**config.mk**
```make
export PLATFORM = asap7
export DESIGN_NAME = ex_alu_stage_flat
export DESIGN_NICKNAME = d
export VERILOG_FILES = /design/src/rtl/ex_alu_pkg.sv /design/src/rtl/ex_alu_stage_if.sv /design/src/rtl/ex_alu_stage_alu_core.sv /design/src/rtl/ex_alu_stage.sv /design/src/flat_wrapper.sv
export SDC_FILE = /design/constraint.sdc
export NUM_CORES = 1
export LEC_CHECK = 0
export BUFFER_PORTS_ARGS = -buffer_cell BUFx2_ASAP7_75t_R
export CAP_MARGIN = 20
export CORE_ASPECT_RATIO = 0.8
export CORE_UTILIZATION = 30
export CORNER = WC
export DETAILED_ROUTE_END_ITERATION = 12
export PLACE_DENSITY = 0.59
export SLEW_MARGIN = 20
export SYNTH_ARGS = -nofsm -noshare
export SYNTH_HDL_FRONTEND = slang
export SYNTH_SLANG_ARGS = --single-unit
```
**constraint.sdc**
```tcl
# times in ps, capacitances in fF
create_clock -name clk -period 1110 [get_ports clk]
set_input_delay 111 -clock clk [delete_from_list [all_inputs] [get_ports clk]]
set_output_delay 111 -clock clk [all_outputs]
set_load 5 [all_outputs]
```
**src/rtl/ex_alu_pkg.sv**
```systemverilog
// Shared opcodes, skid FSM states and the buffered entry layout for the EX ALU stage.
package ex_alu_pkg;

    localparam int unsigned XLEN    = 32;
    localparam int unsigned SHAMT_W = $clog2(XLEN);
    localparam int unsigned RD_W    = 5;
    localparam int unsigned OP_W    = 3;

    localparam logic [OP_W-1:0] OP_ADD = 3'b000;
    localparam logic [OP_W-1:0] OP_SUB = 3'b001;
    localparam logic [OP_W-1:0] OP_AND = 3'b010;
    localparam logic [OP_W-1:0] OP_OR  = 3'b011;
    localparam logic [OP_W-1:0] OP_SLL = 3'b100;
    localparam logic [OP_W-1:0] OP_SLT = 3'b101;
    localparam logic [OP_W-1:0] OP_SRL = 3'b110;
    localparam logic [OP_W-1:0] OP_SRA = 3'b111;

    typedef enum logic [1:0] {
        EMPTY = 2'd0,
        ONE   = 2'd1,
        FULL  = 2'd2
    } state_t;

    typedef struct packed {
        logic [XLEN-1:0] result;
        logic            zero;
        logic [RD_W-1:0] rd;
        logic            illegal;
    } entry_t;

endpackage

```
**src/rtl/ex_alu_stage_if.sv**
```systemverilog
// Issue-side and EX/MEM-side valid/ready handshake of the EX ALU stage.
interface ex_alu_stage_if;
    import ex_alu_pkg::*;

    logic            in_valid;
    logic            in_ready;
    logic [OP_W-1:0] in_operation;
    logic [XLEN-1:0] in_a;
    logic [XLEN-1:0] in_b;
    logic [RD_W-1:0] in_rd;

    logic            out_valid;
    logic            out_ready;
    logic [XLEN-1:0] out_result;
    logic            out_zero;
    logic [RD_W-1:0] out_rd;
    logic            out_illegal;

    modport master (
        output in_valid, in_operation, in_a, in_b, in_rd, out_ready,
        input  in_ready, out_valid, out_result, out_zero, out_rd, out_illegal
    );

    modport slave (
        input  in_valid, in_operation, in_a, in_b, in_rd, out_ready,
        output in_ready, out_valid, out_result, out_zero, out_rd, out_illegal
    );

endinterface

```
**src/rtl/ex_alu_stage_alu_core.sv**
```systemverilog
// Combinational ALU datapath; shifts exist only when ALU_SHIFT_EN is defined.
module alu_core
    import ex_alu_pkg::*;
(
    input  logic [OP_W-1:0] op,
    input  logic [XLEN-1:0] a,
    input  logic [XLEN-1:0] b,
    output logic [XLEN-1:0] result,
    output logic            illegal
);

    always_comb begin
        result  = '0;
        illegal = 1'b0;
        case (op)
            OP_ADD: result = a + b;
            OP_SUB: result = a - b;
            OP_AND: result = a & b;
            OP_OR:  result = a | b;
            OP_SLT: result = XLEN'($signed(a) < $signed(b));
`ifdef ALU_SHIFT_EN
            OP_SLL: result = a << b[SHAMT_W-1:0];
            OP_SRL: result = a >> b[SHAMT_W-1:0];
            OP_SRA: result = XLEN'($signed(a) >>> b[SHAMT_W-1:0]);
`endif
            default: begin
                result  = '0;
                illegal = 1'b1;
            end
        endcase
    end

endmodule

```
**src/rtl/ex_alu_stage.sv**
```systemverilog
// EX stage: ALU result captured at accept into a 2-entry skid (out + skid registers).
// Optional shifter enabled by defining ALU_SHIFT_EN.
module ex_alu_stage
    import ex_alu_pkg::*;
(
    input  logic           clk,
    input  logic           rst_n,
    input  logic           flush,
    ex_alu_stage_if.slave  bus
);

    state_t          state;
    entry_t          out_q;
    entry_t          skid_q;
    logic            out_valid_q;
    logic            in_ready_q;
    entry_t          new_entry;
    logic [XLEN-1:0] alu_result;
    logic            alu_illegal;
    logic            in_fire;
    logic            out_fire;

    alu_core u_alu (
        .op      (bus.in_operation),
        .a       (bus.in_a),
        .b       (bus.in_b),
        .result  (alu_result),
        .illegal (alu_illegal)
    );

    assign in_fire  = bus.in_valid & in_ready_q;
    assign out_fire = out_valid_q & bus.out_ready;

    always_comb begin
        new_entry.result  = alu_result;
        new_entry.zero    = (alu_result == '0);
        new_entry.rd      = bus.in_rd;
        new_entry.illegal = alu_illegal;
    end

    // Skid FSM; out_valid/in_ready are registered alongside the state they decode.
    always_ff @(posedge clk) begin
        if (!rst_n) begin
            state       <= EMPTY;
            out_q       <= '0;
            skid_q      <= '0;
            out_valid_q <= 1'b0;
            in_ready_q  <= 1'b1;
        end else if (flush) begin
            state       <= EMPTY;
            out_valid_q <= 1'b0;
            in_ready_q  <= 1'b1;
        end else begin
            case (state)
                EMPTY: begin
                    if (in_fire) begin
                        out_q       <= new_entry;
                        state       <= ONE;
                        out_valid_q <= 1'b1;
                    end
                end
                ONE: begin
                    if (in_fire && out_fire) begin
                        out_q <= new_entry;
                    end else if (in_fire) begin
                        skid_q     <= new_entry;
                        state      <= FULL;
                        in_ready_q <= 1'b0;
                    end else if (out_fire) begin
                        state       <= EMPTY;
                        out_valid_q <= 1'b0;
                    end
                end
                FULL: begin
                    if (out_fire) begin
                        out_q      <= skid_q;
                        state      <= ONE;
                        in_ready_q <= 1'b1;
                    end
                end
                default: begin
                    state       <= EMPTY;
                    out_valid_q <= 1'b0;
                    in_ready_q  <= 1'b1;
                end
            endcase
        end
    end

    assign bus.in_ready    = in_ready_q;
    assign bus.out_valid   = out_valid_q;
    assign bus.out_result  = out_q.result;
    assign bus.out_zero    = out_q.zero;
    assign bus.out_rd      = out_q.rd;
    assign bus.out_illegal = out_q.illegal;

endmodule

```
**src/flat_wrapper.sv**
```systemverilog
// flat-port wrapper written by rule: the top's interface ports become plain ports
module ex_alu_stage_flat import ex_alu_pkg::*;
  (clk, rst_n, flush, bus_in_valid, bus_in_operation, bus_in_a, bus_in_b, bus_in_rd, bus_out_ready, bus_in_ready, bus_out_valid, bus_out_result, bus_out_zero, bus_out_rd, bus_out_illegal);
  ex_alu_stage_if bus_i ();
  input  logic clk;
  input  logic rst_n;
  input  logic flush;
  input wire logic [$bits(bus_i.in_valid)-1:0] bus_in_valid;
  input wire logic [$bits(bus_i.in_operation)-1:0] bus_in_operation;
  input wire logic [$bits(bus_i.in_a)-1:0] bus_in_a;
  input wire logic [$bits(bus_i.in_b)-1:0] bus_in_b;
  input wire logic [$bits(bus_i.in_rd)-1:0] bus_in_rd;
  input wire logic [$bits(bus_i.out_ready)-1:0] bus_out_ready;
  output wire logic [$bits(bus_i.in_ready)-1:0] bus_in_ready;
  output wire logic [$bits(bus_i.out_valid)-1:0] bus_out_valid;
  output wire logic [$bits(bus_i.out_result)-1:0] bus_out_result;
  output wire logic [$bits(bus_i.out_zero)-1:0] bus_out_zero;
  output wire logic [$bits(bus_i.out_rd)-1:0] bus_out_rd;
  output wire logic [$bits(bus_i.out_illegal)-1:0] bus_out_illegal;
  assign bus_i.in_valid = bus_in_valid;
  assign bus_i.in_operation = bus_in_operation;
  assign bus_i.in_a = bus_in_a;
  assign bus_i.in_b = bus_in_b;
  assign bus_i.in_rd = bus_in_rd;
  assign bus_i.out_ready = bus_out_ready;
  assign bus_in_ready = bus_i.in_ready;
  assign bus_out_valid = bus_i.out_valid;
  assign bus_out_result = bus_i.out_result;
  assign bus_out_zero = bus_i.out_zero;
  assign bus_out_rd = bus_i.out_rd;
  assign bus_out_illegal = bus_i.out_illegal;
  ex_alu_stage u_core (.clk(clk), .rst_n(rst_n), .flush(flush), .bus(bus_i));
endmodule
```
==> impl_results.md, run 1 <==
- Row count: between 70 and 80
- Simple-gate share of the synthesized area: approximately a quarter
- DR pass1 iterations: 4
- Largest net degree at the start of global routing: a little over 50
- Crit path DAT: 1083 ps
- RSZ-0062 raised after global routing: no
- Root Buffer: BUFx8
- Synth Area per Inst: between 0.1 and 0.15 µm²
- Largest family of logic cells by synthesized area: compound AO/OA/AOI/OAI gates
- Skew final: approximately 5.3 ps
- Status: finished clean
- IO buf count: 117
- Reg2reg start: u_core.state[0]
- Aggregate routed wire length: 3976 µm
- Complex-gate fraction of the synthesized area: between 30% and 40%
- Xor/xnor share of the synthesized area: under 10%
- Final Instance Area: 158.1 µm²
- #FFs+latches synth: just over 80
- GRT Util Overall: under 10%
- Crit Reg-Reg Endpoint: u_core.bus.out_zero
- Cells on Worst Hold Path: 2
- MaxCap Viol Count: 0
- Syn Nets: about 1400
- Width of the die: 27.13 µm
- Postcts setup bufs: 0
- Main synth FF type: DFFHQNx1
- LEAKAGE: 1754 nW
- RD Place Congestion: roughly 0.6
- Core Util, Final: 31.58%
- Initial DRC Count: between 300 and 400
- Clock power frac: 23.1%
- R2R Setup Slk: roughly 570 ps
- Critical path, cell by cell: BUFx2 > XOR2x2 > NOR2x1 > AND3x1 > AND2x2 > AO221x1 > AOI21x1 > OA21x2 > OA21x2 > OR3x1 > AND2x2 > MAJx2 > FAx1 > OR4x1 > OAI21x1 > NOR3x1 > OA211x2 > OA211x2 > AND5x1 > AND5x1 > AND4x1 > AND5x1 > AO221x1 > AND3x2
- # DRC: 0
- Top Family by Delay on Critical Path: simple AND/OR/NAND/NOR gates
- Slowest stage cell, crit path: AND5x1
- Worst Setup Start Kind: input pin
- Later-pin clock latency in the skew report: 78 ps
- Drt wl/cell: 2.597 µm
- Num CTS Buffers: 9
- Fmax: approximately 970 MHz
- Filler cells: 2387
- Longest Clk Path Bufs: 2
- Hold_sp: bus_in_rd[0]
- CTS tree: built
- Max-Slew Margin vs Limit: roughly 29%
- Cells after synthesis: 1356
- Gate power share: a little under half
- Die area: 599.9 µm²
- Most frequent CP cell: AND5x1
- Total design power: around 0.26 mW
- Core ar.: roughly 500 µm²
- Die extent in y: ~22 µm
- Worst-path clk slew: roughly 25 ps
- Via count: around 12000
- Worst hold endpoint: u_core.skid_q[1]
- Max Slew Vio Count: 0
- Psw: about 0.096 mW
- Resized cells post-CTS: 0
- Starting Density: between 30 and 40%
- ANT nets after route: 0
- Critical path required time: 1165 ps
- Critical path peak fanout: 5
- WHS: 85.11 ps
- Internal power: between 0.15 and 0.2 mW
- Min-delay worst type: input pin to flip-flop
- HPWL after DPL: between 3000 and 4000 µm
- Multi-input gate area: ~110 µm²
- TritonCTS Sinks: 82
- Power Density: 1660 nW/µm²
- CP endpoint kind: flip-flop
- Seq pwr share: between 20% and 30%
- Reg area: 23.91 µm²
- Syn-to-layout area delta: 4.289%
- Drt via density: a little over 8
- Synthesized cell area: between 150 and 200 µm²
- VDD IR max: 0.8330 mV
- Yosys cell types: 55
- First-pass GRT wire length: 5900 µm
- Ys async rst share: 0%
- Final nets: ~1500
- Vias in the first global route: 10670
- Placed inst area: between 150 and 200 µm²
- Adder-Cell Fraction of Synth Area: under 10%
- Buf/Inv on CP: 1
- Sequential-to-total area share from yosys stat: between 15 and 20%
- H-tree levels: 3
- CP max stage delay: about 65 ps
- Congestion Overflow GR: 0
- Ys Warns: 1
- Critical path type: input pin to flip-flop
- Setup violations, final: 0
- Tmin final: around 1000 ps
- Diode count: 0
- Worst Tran Pin Value: roughly 230 ps
- Boundary pin count: 118
- Setup tns final: 0 ps
- Layout cell share with drive strength beyond 1: 43.53%
- Net Sw Frac: between 30% and 40%
- Post-CTS Hold Fix Bufs: 0
- R2R cell count: 6
- Final period util: about 93%
- Endpoints failing hold: 0
[layer usage]
metal | up-vias | global-route usage, % | wire, µm | share of wire, %
M5 | 4 | 1.816 | 135 | 3.4
M3 | 731 | 13.54 | 1668 | 42
M6 | 0 | 0 | 0 | 0
M1 | 4716 | - | - | -
M2 | 6801 | 20.42 | 1767 | 44
M4 | 89 | 2.104 | 404 | 10
M7 | - | 0 | 0 | 0
[power by group through the flow]
stage,clock network [mW],registers [mW],logic (mW)
floorplan,0,0.0786,0.106
global placement,0,0.0791,0.124
detailed placement,0,0.0791,0.124
CTS,0.0616,0.0767,0.124
global route,0.0637,0.0769,0.130
finish,0.0607,0.0767,0.125
[cell usage in the layout (no fill, tap or decap), types with 21 or more instances in the layout]
master    synthesis  final
AO21x1          139    139
OA21x2           39     39
DFFHQNx1         82     82
OA211x2          97     97
AND2x2           83     83
XNOR2x2          40     40
XOR2x2           24     24
AND3x1           63     63
NAND2x1         129    129
MAJx2            61     61
AOI21x1          25     25
OR3x1            21     21
AO221x1          22     22
BUFx2           142    182
INVx1           118    118
NOR2x1           66     66
[cells in the mapped netlist (6+ instances only)]
master    instances  share of area (%)
OAI22x1           6               0.58
OA211x2          97                7.5
AOI221x1         12                1.6
AO221x1          22                2.1
NAND2x1         129                7.4
OR3x1            21                1.2
OA21x2           39                2.6
AND3x1           63                3.6
OR2x2            17               0.98
AO21x1          139                8.0
INVx1           118                3.4
AOI211x1         14                1.6
XOR2x2           24                2.5
NOR3x1            7               0.74
OR4x1            11               0.74
AND4x1           15                1.0
BUFx3            12               0.69
AND2x2           83                4.8
DFFHQNx1         82                 16
AND5x1            6               0.46
NOR2x1           66                3.8
AOI21x1          25                1.9
BUFx6f           10               0.96
MAJx2            61                5.3
AO32x1            7               0.54
AO31x2            7                1.1
BUFx2           142                6.8
XNOR2x2          40                4.2
OAI21x1          17                1.3
[state kept, by name, indices dropped and copies added (netlist names)]
signal                  cells
u_core.bus.in_ready         1
u_core.bus.out_illegal      1
u_core.bus.out_rd           5
u_core.bus.out_result      32
u_core.bus.out_valid        1
u_core.bus.out_zero         1
u_core.skid_q              39
u_core.state                2
[cells by family after synthesis]
kind of cell             count (synthesis)
AO/OA/AOI/OAI                          415
XOR/XNOR                                66
adder cells (fa/ha/maj)                 64
buffers and inverters                  295
flip-flops                              82
AND/OR/NAND/NOR                        434
[worst max path at each step]
stage | from | end | slack (ps) | depth (start not counted)
2_1_floorplan | bus_in_b[8] | u_core.bus.out_zero | 4 | 25
3_3_place_gp | bus_in_b[7] | u_core.bus.out_zero | 6 | 24
3_5_place_dp | bus_in_b[7] | u_core.bus.out_zero | -0.1 | 24
4_1_cts | bus_in_b[7] | u_core.bus.out_zero | 86 | 24
5_1_grt | bus_in_b[7] | u_core.bus.out_zero | 61 | 24
6_report | bus_in_b[7] | u_core.bus.out_zero | 82 | 24
[worst register-to-register path: stages (launching register included)]
cell,delay (ps)
DFFHQNx1,117
AND2x2,94
AO32x1,69
NAND2x1,21
BUFx3,105
AO221x1,77
AND3x2,41
[metrics by stage]
step | setup slack (ps) | cells
2_1_floorplan | 3.684 | 1356
3_5_place_dp | -0.1146 | 1515
3_3_place_gp | 5.837 | 1515
6_report | 82.16 | 1531
4_1_cts | 85.94 | 1531
5_1_grt | 60.67 | 1531
[final cells by class]
type	count	share of cell area [%]
Sequential cell	82	15.12
Timing Repair Buffer	186	8.649
Clock buffer	13	1.494
Tap cell	148	2.729
Inverter	120	3.338
Multi-Input combinational cell	979	68.47
Clock inverter	3	0.2029
No activity file was read; power rests on OpenSTA's default activity.
==> run 2: changes to the inputs <==
--- a/config.mk
+++ b/config.mk
@@ -8,10 +8,11 @@
 export BUFFER_PORTS_ARGS = -buffer_cell BUFx2_ASAP7_75t_R
 export CAP_MARGIN = 20
 export CORE_ASPECT_RATIO = 0.8
+export CORE_MARGIN = 0.5
 export CORE_UTILIZATION = 30
 export CORNER = WC
 export DETAILED_ROUTE_END_ITERATION = 12
-export PLACE_DENSITY = 0.59
+export PLACE_DENSITY_LB_ADDON = 0.15
 export SLEW_MARGIN = 20
 export SYNTH_ARGS = -nofsm -noshare
 export SYNTH_HDL_FRONTEND = slang
==> run 2 against run 1 <==
  * Clock power decreased by 0.7%
  * Via count decreased by 2.0%
  * Register-to-register slack improved by 4 ps
  * Die area decreased by 8.0%
  * Critical path type unchanged
  * Largest power group unchanged
==> impl_results.md, run 2 (same netlist as run 1, synthesis figures left out) <==
- Status: finished clean
- Placed cells: 1514 (-0.066%)
- Width of the die: 26.13 µm (-3.7%)
- Largest net degree at the start of global routing: 51 (unchanged)
- RSZ-0062 raised after global routing: no
- Critical path, cell by cell: BUFx2 > BUFx3 > AND3x1 > AO21x1 > AO21x1 > AO221x1 > AOI21x1 > OA21x2 > OA21x2 > OR3x1 > AND2x2 > MAJx2 > FAx1 > OR4x1 > OAI21x1 > NOR3x1 > OA211x2 > OA211x2 > AND5x1 > AND5x1 > AND4x1 > AND5x1 > AO221x1 > AND3x2
- CTS tree: built
- Fmax: 982.0 MHz (+0.93%)
- Layout cell share with drive strength beyond 1: 43.57% (about the same)
- R2R Setup Slk: 571 ps (+4 ps)
- Root Buffer: BUFx8
- Crit path DAT: 1073 ps (-9 ps)
- Post-Layout Cell Count: 1532 (+0.065%)
- CP endpoint kind: flip-flop
- ANT nets after route: 0 (unchanged)
- Core ar.: 500.6 µm² (unchanged)
- Die extent in y: 21.11 µm (-4.5%)
- Vias in the first global route: 10680 (+0.10%)
- Drt wl/cell: 2.686 µm (+3.4%)
- Max Slew Vio Count: 0 (unchanged)
- Cells on Worst Hold Path: 3 (+1)
- TritonCTS Sinks: 82 (unchanged)
- Internal power: 0.1649 mW (about the same)
- First-pass GRT wire length: 6118 µm (+3.7%)
- GRT Util Overall: 8.802% (+1.1 points)
- Boundary pin count: 118 (unchanged)
- MaxCap Viol Count: 0 (unchanged)
- Most frequent CP cell: AND5x1
- Net Sw Frac: 36.64% (+0.082 points)
- Setup violations, final: 0 (unchanged)
- Psw: 0.09637 mW (+0.43%)
- Diode count: 0 (unchanged)
- Core Util, Final: 31.67% (+0.082 points)
- WHS: 84.00 ps (-1.111 ps)
- Resized cells post-CTS: 0 (unchanged)
- H-tree levels: 3 (unchanged)
- Critical path required time: 1165 ps (about the same)
- Post-CTS Hold Fix Bufs: 0 (unchanged)
- DR pass1 iterations: 4 (unchanged)
- Hold_sp: bus_out_ready
- Most common cell after layout, fill and taps aside: BUFx2
- Critical path peak fanout: 10 (+5)
- Worst hold endpoint: u_core.state[1]
- Row count: 74 (unchanged)
- R2R cell count: 6 (unchanged)
- Later-pin clock latency in the skew report: 77 ps (about the same)
- VDD IR max: 0.7060 mV (-15%)
- Postcts setup bufs: 0 (unchanged)
- Final period util: 91.74% (-0.86 points)
- Via count: 12090 (-2.0%)
- Reg2reg start: u_core.state[0]
- HPWL after DPL: 3284 µm (+2.1%)
- Placed inst area: 155.4 µm² (about the same)
- Aggregate routed wire length: 4115 µm (+3.5%)
- Crit Reg-Reg Endpoint: u_core.bus.out_zero
- LEAKAGE: 1770 nW (+0.91%)
- IO buf count: 117 (unchanged)
- Num CTS Buffers: 9 (unchanged)
- Top reg by flops: u_core.skid_q
- Worst setup margin: 91.65 ps (+9.494 ps)
- Clock power frac: 22.9% (-0.2 points)
- Die area: 551.6 µm² (-8.0%)
- Drt via density: 7.891 (-2.1%)
- Slowest stage cell, crit path: AND5x1
- Total design power: 0.2630 mW (+0.20%)
- Critical path type: input pin to flip-flop
- Starting Density: 30.29% (unchanged)
- Congestion Overflow GR: 0 (unchanged)
- Gate power share: 48.0% (+0.3 points)
- Max-Slew Margin vs Limit: 26.88% (-2.1 points)
- Longest Clk Path Bufs: 2 (unchanged)
- CP max stage delay: 64 ps (about the same)
- Seq pwr share: 29.1% (about the same)
- Syn-to-layout area delta: 4.558%
- Worst Setup Start Kind: input pin
- Tmin final: 1018 ps (-9.494 ps)
- Max reg flops: 39 (unchanged)
- Final Instance Area: 158.5 µm² (+0.26%)
- Power Density: 1659 nW/µm² (about the same)
- Endpoints failing hold: 0 (unchanged)
- Worst Tran Pin Value: 234.0 ps (+6.757 ps)
- Min-delay worst type: input pin to flip-flop
- Worst Setup Slack post-DPL: 3.997 ps (+4.111 ps)
- Final nets: 1459 (+0.069%)
- Skew final: 4.360 ps (-0.9416 ps)
- Most frequent cells in the layout: BUFx2, AO21x1, NAND2x1
- Worst-path clk slew: 26 ps (about the same)
- Setup tns final: 0 ps (unchanged)
- Initial DRC Count: 279 (-16%)
- # DRC: 0 (unchanged)
- RD Place Congestion: 0.5815 (-3.1%)
## run 2: cell types whose count changed in the layout (fill, tap and decap cells not counted), moves of 2 or more
| cell | previous run | this run |
|---|---|---|
| BUFx12f | 0 | 2 |
| BUFx2 | 182 | 179 |
| BUFx3 | 3 | 7 |
| BUFx4f | 3 | 0 |
| INVx3 | 0 | 2 |
## run 2: worst max path at each step
stage / startpoint / end / slack (ps) / depth (start not counted)
4_1_cts: bus_in_a[8] / u_core.bus.out_zero / 91 / 24
3_5_place_dp: bus_in_a[8] / u_core.bus.out_zero / 4 / 24
6_report: bus_in_a[8] / u_core.bus.out_zero / 92 / 24
5_1_grt: bus_in_a[8] / u_core.bus.out_zero / 66 / 24
2_1_floorplan: bus_in_b[8] / u_core.bus.out_zero / 4 / 25
3_3_place_gp: bus_in_a[8] / u_core.bus.out_zero / 17 / 24
## run 2: critical path: cells and delay by family
kind,cells,cell delay (ps)
fa+ha+maj,2,78
simple gates,10,454
compound gates,10,364
buf+inv,2,63
## run 2: power by group through the flow
| stage | registers (mW) | clock network [mW] | logic (mW) |
|---|---|---|---|
| 2_1_floorplan | 0.0786 | 0 | 0.106 |
| 3_3_place_gp | 0.0791 | 0 | 0.126 |
| 3_5_place_dp | 0.0790 | 0 | 0.126 |
| 4_1_cts | 0.0766 | 0.0614 | 0.126 |
| 5_1_grt | 0.0768 | 0.0637 | 0.132 |
| 6_report | 0.0766 | 0.0603 | 0.126 |
## run 2: layout make-up
type                            instances  area, µm²
Timing Repair Buffer                  187      14.11
Multi-Input combinational cell        979      108.3
Inverter                              120      5.278
Tap cell                              148      4.316
Fill cell                            2478      342.1
Clock inverter                          4     0.3645
Sequential cell                        82      23.91
Clock buffer                           12      2.289
## run 2: metal layers
metal | vias up | routed length [µm] | global-route usage (%)
M7 | - | 0 | 0
M6 | 0 | 0 | 0
M5 | 0 | 54 | 1.056
M4 | 82 | 221 | 1.282
M3 | 527 | 1880 | 16.50
M2 | 6763 | 1959 | 23.96
M1 | 4717 | - | -
==> run 3: changes to the inputs <==
--- a/config.mk
+++ b/config.mk
@@ -8,7 +8,7 @@
 export BUFFER_PORTS_ARGS = -buffer_cell BUFx2_ASAP7_75t_R
 export CAP_MARGIN = 20
 export CORE_ASPECT_RATIO = 0.8
-export CORE_MARGIN = 0.5
+export CORE_MARGIN = 2.5
 export CORE_UTILIZATION = 30
 export CORNER = WC
 export DETAILED_ROUTE_END_ITERATION = 12
==> run 3 against run 2 <==
  * Via count rose by 0.98%
  * Highest routed layer unchanged
  * Sequential cell count did not move
  * Clock skew rose by 0.21 ps
  * Maximum frequency fell by 0.39%
  * Wire length rose by 5.0%
  * Final area barely moved
  * Final cell count barely moved
==> impl_results.md, run 3 (same netlist as run 1, synthesis figures left out) <==
- RSZ-0062 raised after global routing: no
- Min-delay worst type: input pin to flip-flop
- Reg2reg start: u_core.state[0]
- Most common cell after layout, fill and taps aside: BUFx2
- Max Slew Vio Count: 0 (unchanged)
- Worst setup margin: 87.61 ps (-4.037 ps)
- M3 wire length: 1826 µm (-2.9%)
- Worst hold endpoint: u_core.skid_q[4]
- LEAKAGE: 1772 nW (+0.13%)
- Row count: 73 (-1.4%)
- MaxCap Viol Count: 0 (unchanged)
- Vias in the first global route: 10510 (-1.6%)
- CP endpoint kind: flip-flop
- M2 wire length: 1985 µm (+1.3%)
- Setup violations, final: 0 (unchanged)
- Buf/Inv on CP: 1 (-1)
- VDD IR max: 0.6608 mV (-6.4%)
- Resized cells post-CTS: 0 (unchanged)
- Most frequent cells in the layout: BUFx2, AO21x1, NAND2x1
- Boundary pin count: 118 (unchanged)
- Core ar.: 493.9 µm² (-1.4%)
- Drt wl/cell: 2.821 µm (+5.0%)
- Critical path required time: 1166 ps (about the same)
- CP max stage delay: 64 ps (about the same)
- Congestion Overflow GR: 0 (unchanged)
- Tmin final: 1022 ps (+4.037 ps)
- Final nets: 1462 (+0.21%)
- Initial DRC Count: 304 (+9.0%)
- M4 routed WL: 365 µm (+65%)
- Starting Density: 30.70% (+0.41 points)
- Final period util: 92.11% (+0.36 points)
- Endpoints failing hold: 0 (unchanged)
- Hold_sp: bus_in_rd[3]
- Worst Setup Slack post-DPL: 3.798 ps (-0.1986 ps)
- Longest Clk Path Bufs: 2 (unchanged)
- H-tree levels: 3 (unchanged)
- IO buf count: 117 (unchanged)
- Diode count: 0 (unchanged)
- Num CTS Buffers: 9 (unchanged)
- Status: finished clean
- Later-pin clock latency in the skew report: 78 ps (about the same)
- Skew final: 4.573 ps (+0.2132 ps)
- Fmax: 978.1 MHz (-0.39%)
- Drt via density: 7.974 (+1.1%)
- R2R Setup Slk: 553 ps (-17 ps)
- Setup tns final: 0 ps (unchanged)
- Largest net degree at the start of global routing: 61 (+20%)
- Die area: 756.6 µm² (+37%)
- GRT Util Overall: 6.579% (-2.2 points)
- Max-Slew Margin vs Limit: 30.00% (+3.1 points)
- Root Buffer: BUFx8
- Slowest stage cell, crit path: AND5x1
- Most frequent CP cell: AND5x1
- Crit path DAT: 1079 ps (+5 ps)
- Cells on Worst Hold Path: 2 (-1)
- Critical path peak fanout: 3 (-7)
- Layout cell share with drive strength beyond 1: 43.61% (about the same)
- Width of the die: 30.13 µm (+15%)
- Core Util, Final: 32.11% (+0.44 points)
- Via count: 12210 (+0.98%)
- Post-Layout Cell Count: 1531 (-0.065%)
- Die extent in y: 25.11 µm (+19%)
- Top Family by Delay on Critical Path: simple AND/OR/NAND/NOR gates
- Worst-path clk slew: 25 ps (about the same)
- Worst Tran Pin Value: 224.0 ps (-9.971 ps)
- Post-CTS Hold Fix Bufs: 0 (unchanged)
- CTS tree: built
- Placed cells: 1513 (-0.066%)
- RD Place Congestion: 0.5992 (+3.0%)
- Critical path type: input pin to flip-flop
- First-pass GRT wire length: 6299 µm (+3.0%)
- TritonCTS Sinks: 82 (unchanged)
- Power Density: 1619 nW/µm² (-2.4%)
- Filler cells: 2525 (+1.9%)
- Top reg by flops: u_core.skid_q
- # DRC: 0 (unchanged)
- Aggregate routed wire length: 4319 µm (+5.0%)
- ANT nets after route: 0 (unchanged)
- Crit Reg-Reg Endpoint: u_core.bus.out_zero
- Syn-to-layout area delta: 4.578% (about the same)
- Worst Setup Start Kind: input pin
- Postcts setup bufs: 0 (unchanged)
- DR pass1 iterations: 4 (unchanged)
- HPWL after DPL: 3509 µm (+6.8%)
- R2R cell count: 6 (unchanged)
- Critical path, cell by cell: BUFx2 > XOR2x2 > NOR2x1 > AND3x1 > AND2x2 > AO221x1 > AOI21x1 > OA21x2 > OA21x2 > OR3x1 > AND2x2 > MAJx2 > FAx1 > OR4x1 > OAI21x1 > NOR3x1 > OA211x2 > OA211x2 > AND5x1 > AND5x1 > AND4x1 > AND5x1 > AO221x1 > AND3x2
- Total design power: 0.2568 mW (-2.4%)
- Max reg flops: 39 (unchanged)
==> run 3: cell count changes in the layout (fill, tap and decap cells not counted) <==
| cell | change |
|---|---|
| BUFx3 | -2 |
| INVx6 | -1 |
| INVx3 | -1 |
| BUFx5 | +2 |
| INVx5 | +1 |
| BUFx24 | -1 |
| BUFx10 | +2 |
| BUFx6f | +1 |
==> run 3: metal layers <==
layer  global-route usage, %  vias to the layer above  part of all wire (%)
M2                     17.05                     6820                    46
M5                     1.555                        0                   3.3
M3                     11.55                      578                    42
M1                         -                     4722                     -
M6                         0                        0                     0
M7                         0                        -                     0
M4                     1.985                       88                   8.5
==> run 3: power breakdown <==
part,switching (mW),internal [mW],leakage (nW),total [mW]
clock network,0.0250,0.0286,42.8,0.0536
logic,0.0676,0.0574,1510,0.126
registers,0.00247,0.0739,217,0.0766
==> run 3: worst max path at each step <==
stage               cells past startpoint                   to   startpoint  slack [ps]
floorplan                              25  u_core.bus.out_zero  bus_in_b[8]           4
global placement                       24  u_core.bus.out_zero  bus_in_b[7]          12
detailed placement                     24  u_core.bus.out_zero  bus_in_b[7]           4
CTS                                    24  u_core.bus.out_zero  bus_in_b[7]          91
global route                           24  u_core.bus.out_zero  bus_in_a[8]          65
finish                                 24  u_core.bus.out_zero  bus_in_b[7]          88
==> run 3: area by class of cell <==
type / instances / area (µm²) / share of cell area [%]
sequential: 82 / 23.91 / 15.08
clock buffer: 11 / 1.983 / 1.251
multi-input combinational: 979 / 108.3 / 68.28
tap: 146 / 4.257 / 2.685
clock inverter: 3 / 0.2770 / 0.1747
inverter: 120 / 5.278 / 3.329
timing repair buffer: 190 / 14.59 / 9.205
==> run 3: worst register-to-register path: stages, from the launching register on <==
cell and delay [ps]:
DFFHQNx1 115, AND2x2 91, AO32x1 72, NAND2x1 22, BUFx2 117, AO221x1 80, AND3x2 41
==> run 3: through the flow <==
step / hold slack [ps] / cell area [µm²]
finish: 84.58 / 158.6
global route: 81.08 / 158.6
CTS: 81.07 / 157.7
detailed placement: 100.9 / 155.4
global placement: 101.4 / 155.4
floorplan: 97.70 / 151.6
